### src/rtl/uart_io_pkg.sv
// Shared state encodings and 8N1 frame constants for the
// flat-I/O UART wrapper and its transmit serializer.
package uart_io_pkg;

    typedef enum logic [1:0] {
        COLLECT,
        PRESENT,
        AWAIT,
        TRANSMIT
    } io_state_t;

    typedef enum logic [2:0] {
        RX_IDLE,
        RX_START,
        RX_DATA,
        RX_STOP,
        RX_WAIT
    } rx_state_t;

    localparam int unsigned DataBits  = 8;
    localparam int unsigned StopBits  = 1;
    localparam int unsigned FrameBits = 1 + DataBits + StopBits;

endpackage

### src/rtl/uart_tx_serializer.sv
// Bit-serial 8N1 transmitter: takes one byte per valid/ready
// handshake and shifts start, data (LSB first) and stop bits out.
module uart_tx_serializer
    import uart_io_pkg::*;
#(
    parameter int unsigned ClocksPerBaud = 8
) (
    input  logic                clk,
    input  logic                rst_n,
    input  logic [DataBits-1:0] tx_byte,
    input  logic                tx_valid,
    output logic                tx_ready,
    output logic                tx_out
);

    localparam int unsigned BaudW = $clog2(ClocksPerBaud);
    localparam int unsigned BitW  = $clog2(FrameBits);
    localparam logic [BaudW-1:0] BaudLast = BaudW'(ClocksPerBaud - 1);
    localparam logic [BitW-1:0]  BitLast  = BitW'(FrameBits - 1);

    logic [FrameBits-1:0] shreg;
    logic [BaudW-1:0]     baud_cnt;
    logic [BitW-1:0]      bits_left;
    logic                 busy;
    logic                 bit_end;

    assign bit_end = (baud_cnt == '0);
    // Ready during the final stop-bit cycle keeps bytes back-to-back.
    assign tx_ready = !busy || (bit_end && (bits_left == '0));
    assign tx_out   = shreg[0];

    always_ff @(posedge clk or negedge rst_n) begin
        if (!rst_n) begin
            shreg     <= '1;
            baud_cnt  <= '0;
            bits_left <= '0;
            busy      <= 1'b0;
        end else if (tx_valid && tx_ready) begin
            shreg     <= {{StopBits{1'b1}}, tx_byte, 1'b0};
            baud_cnt  <= BaudLast;
            bits_left <= BitLast;
            busy      <= 1'b1;
        end else if (busy) begin
            if (!bit_end) begin
                baud_cnt <= baud_cnt - 1'b1;
            end else if (bits_left == '0) begin
                busy <= 1'b0;
            end else begin
                shreg     <= {1'b1, shreg[FrameBits-1:1]};
                bits_left <= bits_left - 1'b1;
                baud_cnt  <= BaudLast;
            end
        end
    end

endmodule

### src/rtl/uart_flat_io_wrapper.sv
// UART front end for a compute block: gathers rx bytes into a flat
// input frame, hands it off, then serializes the flat result frame.
module uart_flat_io_wrapper
    import uart_io_pkg::*;
#(
    parameter int unsigned ClocksPerBaud = 8,
    parameter int unsigned InputBytes    = 1,
    parameter int unsigned OutputBytes   = 4,
    parameter int unsigned TimeoutBauds  = 64
) (
    input  logic                     clk,
    input  logic                     rst_n,
    input  logic                     rx_in,
    output logic                     tx_out,
    output logic                     clear_to_send_out_n,
    output logic [8*InputBytes-1:0]  flat_input,
    output logic                     flat_input_valid,
    input  logic                     flat_input_ready,
    input  logic [8*OutputBytes-1:0] flat_output,
    input  logic                     flat_output_valid,
    output logic                     flat_output_ready,
    output logic                     rx_error,
    output logic                     rx_timeout
);

    localparam int unsigned BaudW     = $clog2(ClocksPerBaud);
    localparam int unsigned RxBitW    = $clog2(DataBits);
    localparam int unsigned CntW      = $clog2(InputBytes + 1);
    localparam int unsigned OIdxW     = $clog2(OutputBytes + 1);
    localparam int unsigned TmoCycles = TimeoutBauds * ClocksPerBaud;
    localparam int unsigned TmoW      =
        (TmoCycles > 0) ? $clog2(TmoCycles + 1) : 1;

    localparam logic [BaudW-1:0]  BaudLast  = BaudW'(ClocksPerBaud - 1);
    localparam logic [BaudW-1:0]  BaudHalf  = BaudW'(ClocksPerBaud / 2 - 1);
    localparam logic [RxBitW-1:0] RxBitLast = RxBitW'(DataBits - 1);
    localparam logic [CntW-1:0]   CntLast   = CntW'(InputBytes - 1);
    localparam logic [OIdxW-1:0]  OIdxEnd   = OIdxW'(OutputBytes);
    localparam logic [TmoW-1:0]   TmoLast   = TmoW'(TmoCycles - 1);

    logic rx_s1, rx_sync;

    rx_state_t           rx_st, rx_st_d;
    logic [BaudW-1:0]    rx_baud, rx_baud_d;
    logic [RxBitW-1:0]   rx_bits, rx_bits_d;
    logic [DataBits-1:0] rx_shift, rx_shift_d;
    logic                rx_done, rx_ferr;

    io_state_t               state, state_d;
    logic [CntW-1:0]         byte_cnt;
    logic [TmoW-1:0]         tmo_cnt;
    logic [8*OutputBytes-1:0] out_reg;
    logic [OIdxW-1:0]        out_idx;
    logic                    store, last_in, tmo_run, tmo_fire;

    logic [DataBits-1:0] tx_byte;
    logic                tx_valid, tx_ready;

    always_ff @(posedge clk or negedge rst_n) begin
        if (!rst_n) begin
            rx_s1   <= 1'b1;
            rx_sync <= 1'b1;
        end else begin
            rx_s1   <= rx_in;
            rx_sync <= rx_s1;
        end
    end

    always_ff @(posedge clk or negedge rst_n) begin
        if (!rst_n) begin
            rx_st    <= RX_IDLE;
            rx_baud  <= '0;
            rx_bits  <= '0;
            rx_shift <= '0;
        end else begin
            rx_st    <= rx_st_d;
            rx_baud  <= rx_baud_d;
            rx_bits  <= rx_bits_d;
            rx_shift <= rx_shift_d;
        end
    end

    always_comb begin
        rx_st_d    = rx_st;
        rx_baud_d  = rx_baud;
        rx_bits_d  = rx_bits;
        rx_shift_d = rx_shift;
        rx_done    = 1'b0;
        rx_ferr    = 1'b0;
        unique case (rx_st)
            RX_IDLE: begin
                if (!rx_sync) begin
                    rx_st_d   = RX_START;
                    rx_baud_d = BaudHalf;
                end
            end
            RX_START: begin
                if (rx_baud != '0) begin
                    rx_baud_d = rx_baud - 1'b1;
                end else if (rx_sync) begin
                    rx_st_d = RX_IDLE;
                end else begin
                    rx_st_d   = RX_DATA;
                    rx_baud_d = BaudLast;
                    rx_bits_d = '0;
                end
            end
            RX_DATA: begin
                if (rx_baud != '0) begin
                    rx_baud_d = rx_baud - 1'b1;
                end else begin
                    rx_shift_d = {rx_sync, rx_shift[DataBits-1:1]};
                    rx_baud_d  = BaudLast;
                    if (rx_bits == RxBitLast) rx_st_d = RX_STOP;
                    else rx_bits_d = rx_bits + 1'b1;
                end
            end
            RX_STOP: begin
                if (rx_baud != '0) begin
                    rx_baud_d = rx_baud - 1'b1;
                end else if (rx_sync) begin
                    rx_done = 1'b1;
                    rx_st_d = RX_IDLE;
                end else begin
                    rx_ferr = 1'b1;
                    rx_st_d = RX_WAIT;
                end
            end
            RX_WAIT: begin
                if (rx_sync) rx_st_d = RX_IDLE;
            end
            default: rx_st_d = RX_IDLE;
        endcase
    end

    assign store    = rx_done && (state == COLLECT);
    assign last_in  = (byte_cnt == CntLast);
    // Idle time only accrues while a partial frame waits on a quiet line.
    assign tmo_run  = (TimeoutBauds != 0) && (state == COLLECT) &&
                      (byte_cnt != '0) && (rx_st == RX_IDLE) && rx_sync;
    assign tmo_fire = tmo_run && (tmo_cnt == TmoLast);

    always_comb begin
        state_d             = state;
        clear_to_send_out_n = 1'b1;
        flat_input_valid    = 1'b0;
        flat_output_ready   = 1'b0;
        tx_valid            = 1'b0;
        unique case (state)
            COLLECT: begin
                clear_to_send_out_n = 1'b0;
                if (store && last_in) state_d = PRESENT;
            end
            PRESENT: begin
                flat_input_valid = 1'b1;
                if (flat_input_ready) state_d = AWAIT;
            end
            AWAIT: begin
                flat_output_ready = 1'b1;
                if (flat_output_valid) state_d = TRANSMIT;
            end
            TRANSMIT: begin
                tx_valid = (out_idx != OIdxEnd);
                if (!tx_valid && tx_ready) state_d = COLLECT;
            end
            default: state_d = COLLECT;
        endcase
    end

    always_comb begin
        tx_byte = '0;
        for (int j = 0; j < OutputBytes; j++) begin
            if (out_idx == OIdxW'(j)) tx_byte = out_reg[8*j +: 8];
        end
    end

    always_ff @(posedge clk or negedge rst_n) begin
        if (!rst_n) begin
            state      <= COLLECT;
            byte_cnt   <= '0;
            tmo_cnt    <= '0;
            flat_input <= '0;
            out_reg    <= '0;
            out_idx    <= '0;
            rx_error   <= 1'b0;
            rx_timeout <= 1'b0;
        end else begin
            state      <= state_d;
            rx_error   <= rx_ferr && (state == COLLECT);
            rx_timeout <= tmo_fire;
            if (store) begin
                for (int i = 0; i < InputBytes; i++) begin
                    if (byte_cnt == CntW'(i)) flat_input[8*i +: 8] <= rx_shift;
                end
                byte_cnt <= last_in ? '0 : byte_cnt + 1'b1;
            end else if (tmo_fire) begin
                byte_cnt <= '0;
            end
            if (tmo_run && !tmo_fire) tmo_cnt <= tmo_cnt + 1'b1;
            else tmo_cnt <= '0;
            if ((state == AWAIT) && flat_output_valid) begin
                out_reg <= flat_output;
                out_idx <= '0;
            end else if (tx_valid && tx_ready) begin
                out_idx <= out_idx + 1'b1;
            end
        end
    end

    uart_tx_serializer #(
        .ClocksPerBaud(ClocksPerBaud)
    ) u_tx (
        .clk     (clk),
        .rst_n   (rst_n),
        .tx_byte (tx_byte),
        .tx_valid(tx_valid),
        .tx_ready(tx_ready),
        .tx_out  (tx_out)
    );

endmodule

### config.mk
export PLATFORM = asap7
export DESIGN_NAME = uart_flat_io_wrapper
export DESIGN_NICKNAME = d
export VERILOG_FILES = /design/src/rtl/uart_io_pkg.sv /design/src/rtl/uart_tx_serializer.sv /design/src/rtl/uart_flat_io_wrapper.sv
export SDC_FILE = /design/constraint.sdc
export NUM_CORES = 1
export LEC_CHECK = 0
export BUFFER_PORTS_ARGS = -buffer_cell BUFx4_ASAP7_75t_R
export CAP_MARGIN = 40
export CORE_UTILIZATION = 25
export CORNER = WC
export CTS_BUF_LIST = BUFx8_ASAP7_75t_R BUFx16f_ASAP7_75t_R
export CTS_CLUSTER_SIZE = 8
export DETAILED_ROUTE_END_ITERATION = 8
export HOLD_SLACK_MARGIN = 3.0
export SLEW_MARGIN = 30
export SYNTH_ARGS = -nofsm -noshare
export SYNTH_HDL_FRONTEND = slang
export SYNTH_SLANG_ARGS = --single-unit
### constraint.sdc
# times in ps, capacitances in fF
create_clock -name clk -period 570 [get_ports clk]
set_input_delay 28.5 -clock clk [delete_from_list [all_inputs] [get_ports clk]]
set_output_delay 28.5 -clock clk [all_outputs]
set_load 0.5 [all_outputs]
==> metrics list, run 1 <==
- The flow ran to the end, and the final reports show no timing, DRC or antenna violations.
- In this run the tool buffered the top-level ports with 49 buffer cells.
* Total Die Area: roughly 320 sq um
* Share of synthesized area occupied by flip-flops and latches: 0.4869
* Sum of negative setup slack: 0 ps
- Instance count of the mapped netlist: 420
* Cell type group with the largest total delay on the critical path: simple AND/OR/NAND/NOR gates
- First-pass GRT wire length: around 2000 um
* Complex-gate fraction of the synthesized area: 0.2418
- In the routed layout, each cell is associated on average with a via count of slightly above 6.
* Count of routing violations after the opening detailed-route iteration: 131
* Routability congestion estimate: 0.5427
- In this run the power spent charging and discharging nets is around 220 uW.
- Ordered cell list for the critical path: NAND3x2 > OR5x1 > NOR2x2 > OR4x2
* Worst-Margin Slew: approximately 180 ps
- Worst path bufs/invs: 0
* Data arrival, critical path: about 520 ps
- Pin count of the biggest net entering global routing: 52
* Area growth from synthesis to layout: 22.81%
- The count of nets left with antenna violations once routing finished came out at 0.
- Of all nets on the critical path, the largest fanout is 10.
* Vias in the first global route: around 4100
- For this run, the number of Yosys warnings is 1.
- Of the cells placed in the final design, the portion with a size suffix greater than 1 is 0.3362.
* Total number of vias: 4300
- Of the total synthesized cell area, the portion taken by XOR and XNOR cells is 0.007536.
- Setup violations remaining at the end of the flow were counted as 0.
- For the final database, setup skew stands at roughly 5.6 ps.
- Maxcap violations: 0
- The final layout contains about 610 nets.
- STA puts the critical path data required time at about 640 ps.
- Buffers inserted during clock tree synthesis total 9.
- Part of the power in the clock network: 0.151
- Number of clock sinks seen by CTS: 82
- Vertical extent of the die: 17.98 um
- STA classifies the critical path endpoint as a register.
- During I/O placement, the number of pins put on the boundary was 51.
* Wirelength, routed: 1268 um
- Internal power comes to between 400 and 500 uW.
- Setup Crit Path Kind: reg -> reg
- DRC violations left: 0
- Leakage power total: around 740 nW
* Initial Util: 0.2559
- The count of endpoints failing hold in the final timing report was 0.
- Clock period minus worst slack: between 400 and 500 ps
- Final count of pins violating max slew: 0
- The worst register-to-register path begins at rx_baud[0].
- GRT overflow: 0
- Combinational family with the most area after synthesis: compound AO/OA/AOI/OAI gates
- Total inserted antenna cells: 0
* Switching power as a share of total power: 0.3426
- Power per cell area: 8135 mW/mm^2
- Setup repair after global routing left no endpoint under its margin.
- Smallest setup slack after layout: 114.3 ps
- The wire-length estimate of the detail-placed layout is 912.7 um.
- TritonCTS built the clock tree.
* Clock Tree Buf Depth: 2
- Clk pin slew, worst setup/hold paths: around 26 ps
- In the layout the commonest cells are 82 x DFFASRHQNx1, 82 x TIEHIx1, 50 x AO21x1.
- Before CTS, the worst setup slack after placement is roughly 120 ps.
- Critical path origin: rx_baud[0]
* Sequential Power Share: 0.443
* Average footprint of a synthesized cell: between 0.15 and 0.2 sq um
* Final routed wire length divided by cell count: between 1.5 and 2 um
* GR Util All Layers: 0.04965
- Simple-gate share of the synthesized area: 0.1893
- The worst hold path begins at rx_in.
- The cell area that synthesis handed to floorplanning was 63.85 sq um.
* Post-CTS setup-driven buffer insertion count: 0
- Maximum vdd drop: approximately 2.8 mV
- The die is about 18 um wide.
- Class of the tightest hold or removal check: in -> reg
- Number of buffers inserted for hold repair after clock tree synthesis: 26
* Final worst path period share: 0.7995
* Max reg flops: 32
* Area of the core: between 200 and 250 sq um
- The clock tree synthesis step divided the H-tree into 3 levels.
- Of the total synthesized cell area, the portion taken by full adders, half adders and majority gates is 0.
- Headroom to the max-slew limit: 0.4350
* Worst-skew pair later-pin latency: 79 ps
* Count of cells resized by post-cts repair: 0
- The first TritonRoute pass finished after 4 iterations.
- The slowest stage of the critical path is the DFFASRHQNx1 cell.
* Delay of the slowest critical-path stage: about 140 ps
* Post-synthesis cell type count: 37
* Prevailing post-synth register cell: DFFASRHQNx1
- The worst setup path is launched from a register.
- The synthesized design contains 82 register bits.
* Library cell used as clock root buffer: BUFx8
- For this run, asynchronously set or reset flops after synthesis account for 1.000.
* Std cell rows: 58
- Based on the critical path, the design can be clocked at up to 2.194 GHz.
- Comb pwr share: 0.406
[synth_stat cells, types with 5 or more instances]
master	instances	share of area
INVx1	41	0.028
OR3x1	8	0.011
NAND2x1	32	0.044
BUFx6f	7	0.016
AND2x2	28	0.038
OA31x2	7	0.024
NOR2x1	27	0.037
AO21x1	50	0.069
AO32x1	6	0.011
AOI221x1	7	0.022
OA21x2	30	0.048
OA211x2	8	0.015
AOI21x1	18	0.033
AND3x1	9	0.012
OR4x1	6	0.0096
DFFASRHQNx1	82	0.49
OAI21x1	5	0.0091
BUFx2	19	0.022
[metrics by stage]
| step | power, mW | utilization | instance area (sq um) | hold WS (ps) | std cells |
|---|---|---|---|---|---|
| after floorplan | 0.4985 | - | 67.39 | -14.34 | 501 |
| after global placement | 0.5366 | 0.2950 | 73.59 | 46.97 | 644 |
| after detailed placement | 0.5406 | 0.2950 | 73.59 | 47.10 | 644 |
| after CTS | 0.6396 | 0.3112 | 77.62 | 10.16 | 686 |
| after global routing | 0.6647 | 0.3143 | 78.41 | 8.023 | 690 |
| final | 0.6379 | 0.3143 | 78.41 | 12.57 | 690 |
[cells by family after synthesis]
family          after synthesis
other cells                   2
flops                        82
compound gates              135
buf+inv                      72
xor+xnor                      3
simple gates                126
[layout make-up]
cell class,instances,area (sq um)
clock buffers,10,1.750
well taps,116,3.383
inverters,41,1.793
multi-input cells,264,28.01
flip-flops and latches,82,31.08
repair buffers,88,8.369
fillers,1123,171.1
clock inverters,6,0.3937
tie cells,83,3.630
[power groups by stage]
stage	registers [mW]	clock network, mW	logic (mW)
final	0.283	0.0961	0.259
after global routing	0.288	0.102	0.274
after CTS	0.283	0.0980	0.259
after detailed placement	0.285	0	0.255
after global placement	0.284	0	0.252
after floorplan	0.267	0	0.231
[worst reg2reg max path: stages (launching register included)]
cell and delay [ps]:
DFFASRHQNx1 137, NAND3x2 58, OR5x1 101, NOR2x2 71, OR4x2 79
[routing by layer]
layer / share of wire / wire, um / vias up / global-route usage
M7: 0 / 0 / - / 0
M6: 0 / 0 / 0 / 0
M2: 0.40 / 502 / 2438 / 0.1120
M5: 0.039 / 50 / 0 / 0.01974
M3: 0.49 / 623 / 194 / 0.09505
M4: 0.073 / 92 / 41 / 0.01801
M1: - / - / 1627 / -
[path summary, 6_finish.rpt]
path / end / slack, ps / cells after the start
hold reg to reg: rx_sync / 68 / 1
setup reg to reg: state[0] / 114 / 4
min in group asynchronous: out_reg[27] / 19 / 4
max in group asynchronous: rx_bits[1] / 387 / 6
hold / removal: rx_s1 / 13 / 3
setup / recovery: state[0] / 114 / 4
Power figures use the tool's default switching activity.
==> run 2, diff against run 1 <==
--- a/config.mk
+++ b/config.mk
@@ -5,6 +5,7 @@
 export SDC_FILE = /design/constraint.sdc
 export NUM_CORES = 1
 export LEC_CHECK = 0
+export ABC_AREA = 1
 export BUFFER_PORTS_ARGS = -buffer_cell BUFx4_ASAP7_75t_R
 export CAP_MARGIN = 40
 export CORE_UTILIZATION = 25
==> constraint.sdc (replaced) <==
# times in ps, capacitances in fF
create_clock -name clk -period 475 [get_ports clk]
set_input_delay 23.75 -clock clk [delete_from_list [all_inputs] [get_ports clk]]
set_output_delay 23.75 -clock clk [all_outputs]
set_load 0.5 [all_outputs]
==> run 2 against run 1 <==
  * Synthesized area fell by 1.1%
  * Total power fell by 44%
  * Cell count rose by 4.5%
  * Synthesized cell count rose by 3.3%
  * Via count fell by 5.1%
  * Routed wire length fell by 11%
  * Cell area rose by 0.74%
==> metrics list, run 2 <==
- Outcome: completed (unchanged)
- GRT overflow: 0 (unchanged)
* Area of the core: 247.8 sq um (was 249.5 sq um)
* # placed instances: 684 (was 644)
- The fraction of registers with async set or reset after synthesis was 1.000 (unchanged).
- Clk pin slew, worst setup/hold paths: 27 ps (was 26 ps)
- Power per cell area: 4504 mW/mm^2 (was 8135 mW/mm^2)
- Buffers added on ports: 49 (unchanged)
- Pin count of the biggest net entering global routing: 51 (was 52)
* Number of flip-flops and latches in the synthesized netlist: 82 (unchanged)
- Initial Util: 0.2550 (was 0.2559)
* Achievable clock frequency: 2.357 GHz
- Final routed wire length divided by cell count: 1.562 um (was 1.838 um)
* GR Util All Layers: 0.04507 (was 0.04965)
* DR vias/cell: 5.659 (was 6.232)
- The number of top-level pins is 51 (unchanged).
* Critical Path Slowest Stage Cell: DFFASRHQNx1 (unchanged)
- Sw Pwr: 125.7 uW (was 218.6 uW)
- The die width is 17.90 um (was 17.98 um).
* Count of cells resized by post-cts repair: 0 (unchanged)
* Routability congestion estimate: 0.5285 (was 0.5427)
* Clock tree from TritonCTS: built (unchanged)
- The number of H-tree branching levels was 3 (unchanged).
- Hold path startpoint: flat_output[4] (was rx_in)
- Class of the tightest hold or removal check: in -> reg (unchanged)
- The sequential share of the synthesized area was 0.4920 (was 0.4869).
- The violation count after the first detailed-route iteration was 107 (was 131).
- Startpoint of the worst register-to-register path: u_tx.baud_cnt[0] (was rx_baud[0])
- Critical path startpoint category: register (unchanged)
- Average footprint of a synthesized cell: 0.1456 sq um (was 0.1520 sq um)
* Final Setup Violations: 0 (unchanged)
- Area share of the leading cell type in the synthesized netlist: 0.4920 (was 0.4869)
- Leakage power total: 863.6 nW (was 735.6 nW)
* Clock period minus worst slack: approximately 420 ps
- Comb pwr share: 0.261 (was 0.406)
- The critical path class was reg -> out (was reg -> reg).
* Part of the power in the clock network: 0.335 (was 0.151)
* Headroom to the max-slew limit: 0.3952 (was 0.4350)
- Instance count of the mapped netlist: 434 (was 420)
* Number of clock sinks seen by CTS: 82 (unchanged)
- The number of buffers created by CTS came to 9 (unchanged).
- Worst Skew: 5.305 ps (was 5.554 ps)
- Total number of vias: 4080 (was 4300)
- The flip-flop count of the largest register, all copies and words added is 32 (unchanged).
- Number of buffers inserted for hold repair after clock tree synthesis: 21 (was 26)
- Switching power as a share of total power: 0.3533 (was 0.3426)
* Top-count cell post-synth: DFFASRHQNx1 (unchanged)
* DRC violations left: 0 (unchanged)
- The number of nets in the layout came to 637 (was 606).
- Vias in the first global route: 4014 (was 4140)
* Post-synthesis instance area: 63.18 sq um (was 63.85 sq um)
- The number of pins with negative max-slew slack in the final report is 0 (unchanged).
* Data arrival, critical path: 400 ps (was 524 ps)
- The die area was 320.3 sq um (was 323.3 sq um).
- The M4 wirelength from detailed routing was 62 um (was 92 um).
- Total power consumption of the routed design: 355.8 uW (was 637.9 uW)
- Count of fill cells added during filler insertion: 1182 (was 1123)
- Clock Tree Buf Depth: 2 (unchanged)
- Most area-hungry cell type in the Yosys netlist: DFFASRHQNx1 (unchanged)
- The share of final-layout standard cells stronger than drive strength 1 came to 0.2198 (was 0.3362).
- The largest fanout of any net on the critical path is 15 (was 10).
- Largest cells by area after synthesis: DFFASRHQNx1 49%, AO21x1 8.0%, NOR2x1 7.6%, NAND2x1 6.1%, OAI21x1 4.6% (was DFFASRHQNx1 49%, AO21x1 6.9%, OA21x2 4.8%, NAND2x1 4.4%, AND2x2 3.8%).
- Sequential Power Share: 0.405 (was 0.443)
- The internal cell power was 229.2 uW (was 418.6 uW).
* Post-synthesis cell type count: 32 (was 37)
- The capturing element type of the critical path is an output pin (was register).
* Final Instance Count excl. Fillers: 721 (was 690)
* Worst-skew pair later-pin latency: 78 ps (was 79 ps)
* Library cell used as clock root buffer: BUFx8 (unchanged)
- The number of optimization iterations in the first detailed-route pass came to 3 (was 4).
* Unrepaired setup endpoints after global routing: false (unchanged)
- Yosys synthesis warning count: 1 (unchanged)
- First-pass GRT wire length: 1877 um (was 2055 um)
- Post-route antenna net violation count: 0 (unchanged)
- The transition time at the pin with the least slew margin is 193.5 ps (was 180.8 ps).
- Final Hold Violating Endpoints: 0 (unchanged)
* Delay of the slowest critical-path stage: 112 ps (was 137 ps)
- Critical path origin: state[1] (was rx_baud[0])
* Layout Utilization: 0.3188 (was 0.3143)
- The routed length on M2 came to 481 um (was 502 um).
- The antenna diode instance count came to 0 (unchanged).
- Wirelength, routed: 1126 um (was 1268 um)
- Final worst path period share: 0.8931
- The height of the chip was 17.90 um (was 17.98 um).
- HPWL after DPL: 834.3 um (was 912.7 um)
* Sum of negative setup slack: 0 ps (unchanged)
* Leading post-synthesis cells by instance count: 82 x DFFASRHQNx1, 58 x AO21x1, 56 x INVx1 (was 82 x DFFASRHQNx1, 50 x AO21x1, 41 x INVx1)
- Ordered cell list for the critical path: BUFx2 > NOR2x1 > BUFx4 (was NAND3x2 > OR5x1 > NOR2x2 > OR4x2)
- The layout overhead on the synthesized area was 25.04% (was 22.81%).
- Most frequent cells in the layout: 82 x DFFASRHQNx1, 82 x TIEHIx1, 58 x AO21x1 (was 82 x DFFASRHQNx1, 82 x TIEHIx1, 50 x AO21x1).
- The standard-cell row count is 58 (unchanged).
- Prevailing post-synth register cell: DFFASRHQNx1 (unchanged)
- The required time of the critical path was 451 ps (was 638 ps).
- The worst hold slack is 6.304 ps (was 12.57 ps).
- The number of setup buffers added after CTS was 0 (unchanged).
* Maximum vdd drop: 1.533 mV (was 2.774 mV)
- The number of max-capacitance violations reported came to 0 (unchanged).
- M3 Wirelength: 545 um (was 623 um)
run 2: cell type report:
class / instances / area (sq um) / area share
clock buffers: 9 / 1.575 / 0.01993
clock inverters: 7 / 0.6415 / 0.008121
inverters: 62 / 2.872 / 0.03636
multi-input cells: 274 / 27.85 / 0.3525
flip-flops and latches: 82 / 31.08 / 0.3935
well taps: 116 / 3.383 / 0.04282
tie cells: 83 / 3.630 / 0.04596
repair buffers: 88 / 7.961 / 0.1008
run 2: cell families (layout without fill, tap and decap cells):
family	count (synthesis)	in the layout	synth area share
XOR/XNOR	1	1	0.002539
AO/OA/AOI/OAI	118	118	0.1964
flip-flops	82	82	0.4920
other	2	83	0.001385
AND/OR/NAND/NOR	155	155	0.2419
buffers and inverters	76	166	0.06577
run 2: power groups by stage:
stage	clock network, mW	logic, mW	registers, mW
2_1_floorplan	0	0.0737	0.147
3_3_place_gp	0	0.0901	0.147
3_5_place_dp	0	0.0908	0.147
4_1_cts	0.123	0.0935	0.144
5_1_grt	0.128	0.0982	0.145
6_report	0.119	0.0927	0.144
run 2: worst paths after layout:
kind / to / slack, ps / cells past startpoint
setup / recovery: flat_output_ready / 51 / 3
hold / removal: out_reg[4] / 6 / 3
setup reg to reg: out_idx[0] / 53 / 7
hold reg to reg: rx_sync / 68 / 1
max in group asynchronous: flat_input[3] / 314 / 3
min in group asynchronous: out_reg[25] / 8 / 2
run 2: layer usage:
layer,global-route usage,up-vias,part of all wire
M7,0,-,0
M2,0.1055,2240,0.43
M1,-,1650,-
M4,0.01254,37,0.055
M5,0.01686,0,0.033
M3,0.08655,153,0.48
M6,0,0,0
run 2: stage by stage:
stage	cell area (sq um)	setup WS, ps
floorplan	66.72	58.63
global placement	75.25	58.43
detailed placement	75.25	51.54
CTS	78.99	47.49
global route	78.99	30.91
finish	78.99	50.77
run 2: worst max-delay path: cells and delay by family (launching register included):
family                 cells  cell delay, ps
buffers and inverters      2             125
flip-flops                 1             112
AND/OR/NAND/NOR            1              80
==> run 3, diff against run 2 <==
--- a/config.mk
+++ b/config.mk
@@ -8,12 +8,15 @@
 export ABC_AREA = 1
 export BUFFER_PORTS_ARGS = -buffer_cell BUFx4_ASAP7_75t_R
 export CAP_MARGIN = 40
+export CELL_PAD_IN_SITES_DETAIL_PLACEMENT = 0
+export CELL_PAD_IN_SITES_GLOBAL_PLACEMENT = 1
 export CORE_UTILIZATION = 25
 export CORNER = WC
 export CTS_BUF_LIST = BUFx8_ASAP7_75t_R BUFx16f_ASAP7_75t_R
 export CTS_CLUSTER_SIZE = 8
 export DETAILED_ROUTE_END_ITERATION = 8
 export HOLD_SLACK_MARGIN = 3.0
+export PLACE_DENSITY_LB_ADDON = 0.1
 export SLEW_MARGIN = 30
 export SYNTH_ARGS = -nofsm -noshare
 export SYNTH_HDL_FRONTEND = slang
==> run 3 against run 2 <==
  * Core utilization rose by 0.73 points
  * Sequential power barely moved
  * Fmax fell by 1.1%
  * Cell area rose by 2.3%
  * Critical path depth rose by 3
  * Clock power rose by 7%
  * Critical path type is now reg -> reg
  * Highest routed layer unchanged
==> metrics list, run 3 (synthesis results as in run 2) <==
* Outcome: completed (unchanged)
* Ordered cell list for the critical path: AND2x2 > AO21x2 > INVx5 > OAI21x1 > AO21x1 > AOI21x1 (was BUFx2 > NOR2x1 > BUFx4)
- The layout overhead on the synthesized area came to 27.90% (was 25.04%).
- The required time of the critical path is 521 ps (was 451 ps).
- Die X-Extent: 17.90 um (unchanged)
* Buffers added on ports: 49 (unchanged)
- Part of the power in the clock network: 0.346 (was 0.335)
* Final #Nets: 654 (was 637)
- The leakage dissipation came to 892.8 nW (was 863.6 nW).
- Final Hold Violating Endpoints: 0 (unchanged)
- The beginning of the worst register-to-register path was out_idx[0] (was u_tx.baud_cnt[0]).
- Worst-Margin Slew: 170.2 ps (was 193.5 ps)
* Area of the core: 247.8 sq um (unchanged)
- Maxcap violations: 0 (unchanged)
- The power per cell area is 4535 mW/mm^2 (was 4504 mW/mm^2).
* Vias in the first global route: 4064 (was 4014)
- Sequential cell area in the final layout: 31.08 sq um (unchanged)
- Library cell used as clock root buffer: BUFx8 (unchanged)
- The setup-violating endpoint count in the final report was 0 (unchanged).
* Count of fill cells added during filler insertion: 1226 (was 1182)
- Element type at the critical path end: register (was output pin)
- The maximum operating frequency is 2.331 GHz (was 2.357 GHz).
* Count of routing violations after the opening detailed-route iteration: 65 (was 107)
* Number of primary I/O pins: 51 (unchanged)
* Headroom to the max-slew limit: 0.4680 (was 0.3952)
* Delay of the slowest critical-path stage: 118 ps (was 112 ps)
- Maximum level of the CTS H-tree: 3 (unchanged)
* Hold Path Cell Cnt: 3 (unchanged)
* Sw Pwr: 129.1 uW (was 125.7 uW)
- Total inserted antenna cells: 0 (unchanged)
- The share of final-layout standard cells stronger than drive strength 1 was 0.2412 (was 0.2198).
* Routability congestion estimate: 0.5340 (was 0.5285)
- Setup Crit Path Kind: reg -> reg (was reg -> out)
- Post-route antenna net violation count: 0 (unchanged)
- Critical path startpoint category: register (unchanged)
- The capture instance of the worst register-to-register path is u_tx.baud_cnt[1] (was out_idx[0]).
* HPWL after DPL: 983.1 um (was 834.3 um)
* Int Pwr: 236.4 uW (was 229.2 uW)
- Clock Tree Buf Depth: 2 (unchanged)
- The worst clock skew was 5.075 ps (was 5.305 ps).
- The depth of the worst register-to-register path came to 6 (was 7).
* Sum of negative setup slack: 0 ps (unchanged)
- Clock period minus worst slack: 428.9 ps (was 424.2 ps)
- First-pass GRT wire length: 2118 um (was 1877 um)
* Final routed wire length divided by cell count: 1.741 um (was 1.562 um)
- Layout Utilization: 0.3261 (was 0.3188)
- The clock slew at the register clock pins of the worst setup and hold paths was 27 ps (about the same).
* Clock tree from TritonCTS: built (unchanged)
- Hold path startpoint: rx_in (was flat_output[4])
* Data arrival, critical path: 475 ps (was 400 ps)
- Unrepaired setup endpoints after global routing: false (unchanged).
- The via count normalized by instance count came to 5.737 (was 5.659).
- The maximum number of pins on one net before global-route repair came to 25 (was 51).
- Hold endpoint: rx_s1 (was out_reg[4])
- The worst ir drop on vdd is 1.155 mV (was 1.533 mV).
- DRC violations left: 0 (unchanged)
* Critical Path Slowest Stage Cell: DFFASRHQNx1 (unchanged)
* Total Die Area: 320.3 sq um (unchanged)
* Most frequent cells in the layout: 82 x DFFASRHQNx1, 82 x TIEHIx1, 58 x AO21x1 (unchanged)
* Std cell rows: 58 (unchanged)
- The flip-flop count of the largest register, all copies and words added is 32 (unchanged).
- Sequential Power Share: 0.397 (was 0.405)
* Wirelength, routed: 1285 um (was 1126 um)
- The clock sink count was 82 (unchanged).
- Comb pwr share: 0.257 (was 0.261)
- Final worst path period share: 0.9030 (was 0.8931)
- Final count of pins violating max slew: 0 (unchanged)
* Area occupied by multi-input gates: 27.85 sq um (unchanged)
- The clock network latency to the later pin of the worst-skew pair is 79 ps (was 78 ps).
- Total clock buffers created by CTS: 9 (unchanged)
* Largest driver fanout on the critical path: 9 (was 15)
- Class of the tightest hold or removal check: in -> reg (unchanged)
* GRT overflow: 0 (unchanged)
* Detailed-routing iteration count for the pre-antenna-repair pass: 4 (was 3)
* Initial Util: 0.2550 (unchanged)
- GR Util All Layers: 0.05145 (was 0.04507)
- Vertical extent of the die: 17.90 um (unchanged)
- The slack of the worst reg-to-reg path was 46 ps (was 53 ps).
- Total number of vias: 4234 (was 4080)
- Switching power as a share of total power: 0.3525 (was 0.3533)
[run 3: changes by cell type in the layout (fill, tap and decap cells not counted), sizes merged]
cell	change
BUF	+18
INV	-1
[run 3: power groups by stage]
stage	logic [mW]	registers (mW)	clock network [mW]
detailed placement	0.0907	0.148	0
floorplan	0.0737	0.147	0
global placement	0.0888	0.148	0
CTS	0.0935	0.145	0.131
global route	0.100	0.146	0.136
finish	0.0941	0.145	0.127
[run 3: critical path: cells and delay by family (launching register included)]
family	cells	cell delay, ps
compound gates	4	193
buf+inv	1	32
flops	1	118
simple gates	1	52
[run 3: repair_timing]
| item | 4_1_cts | 5_1_grt |
|---|---|---|
| resized for setup | 0 | 0 |
| setup buffers | 0 | 0 |
| hold buffers | 24 | 12 |
| hold endpoints to repair | 45 | 12 |
[run 3: metal layers]
metal / vias to the layer above / track usage / wire length [um]
M7: - / 0 / 0
M6: 0 / 0 / 0
M5: 0 / 0.01762 / 38
M4: 36 / 0.01412 / 53
M3: 110 / 0.09335 / 587
M2: 2404 / 0.1287 / 606
M1: 1684 / - / -
[run 3: worst max path at each step]
stage,from,endpoint,slack (ps),cells after the start
6_report,out_idx[0],u_tx.baud_cnt[1],46,6
5_1_grt,u_tx.baud_cnt[0],out_idx[0],26,7
4_1_cts,out_idx[0],u_tx.baud_cnt[1],42,6
3_5_place_dp,out_idx[0],u_tx.baud_cnt[1],45,6
3_3_place_gp,out_idx[0],u_tx.baud_cnt[1],51,6
2_1_floorplan,u_tx.bits_left[2],out_idx[1],59,7
[run 3: final cells by class]
class	count	share of cell area
Tap cell	116	0.04186
Multi-Input combinational cell	274	0.3446
Tie cell	83	0.04493
Clock inverter	6	0.007578
Clock buffer	10	0.02165
Inverter	62	0.03555
Sequential cell	82	0.3847
Timing Repair Buffer	105	0.1191
[run 3: stage by stage]
stage	std cells	total power, mW	hold WS, ps	setup slack (ps)	instance area (sq um)
final	738	0.3664	8.373	46.08	80.80
after global routing	738	0.3827	5.014	25.91	80.80
after CTS	726	0.3703	3.054	42.48	79.93
after detailed placement	686	0.2390	41.61	44.58	75.82
after global placement	684	0.2372	42.33	51.03	75.23
after floorplan	515	0.2208	-19.09	58.63	66.72
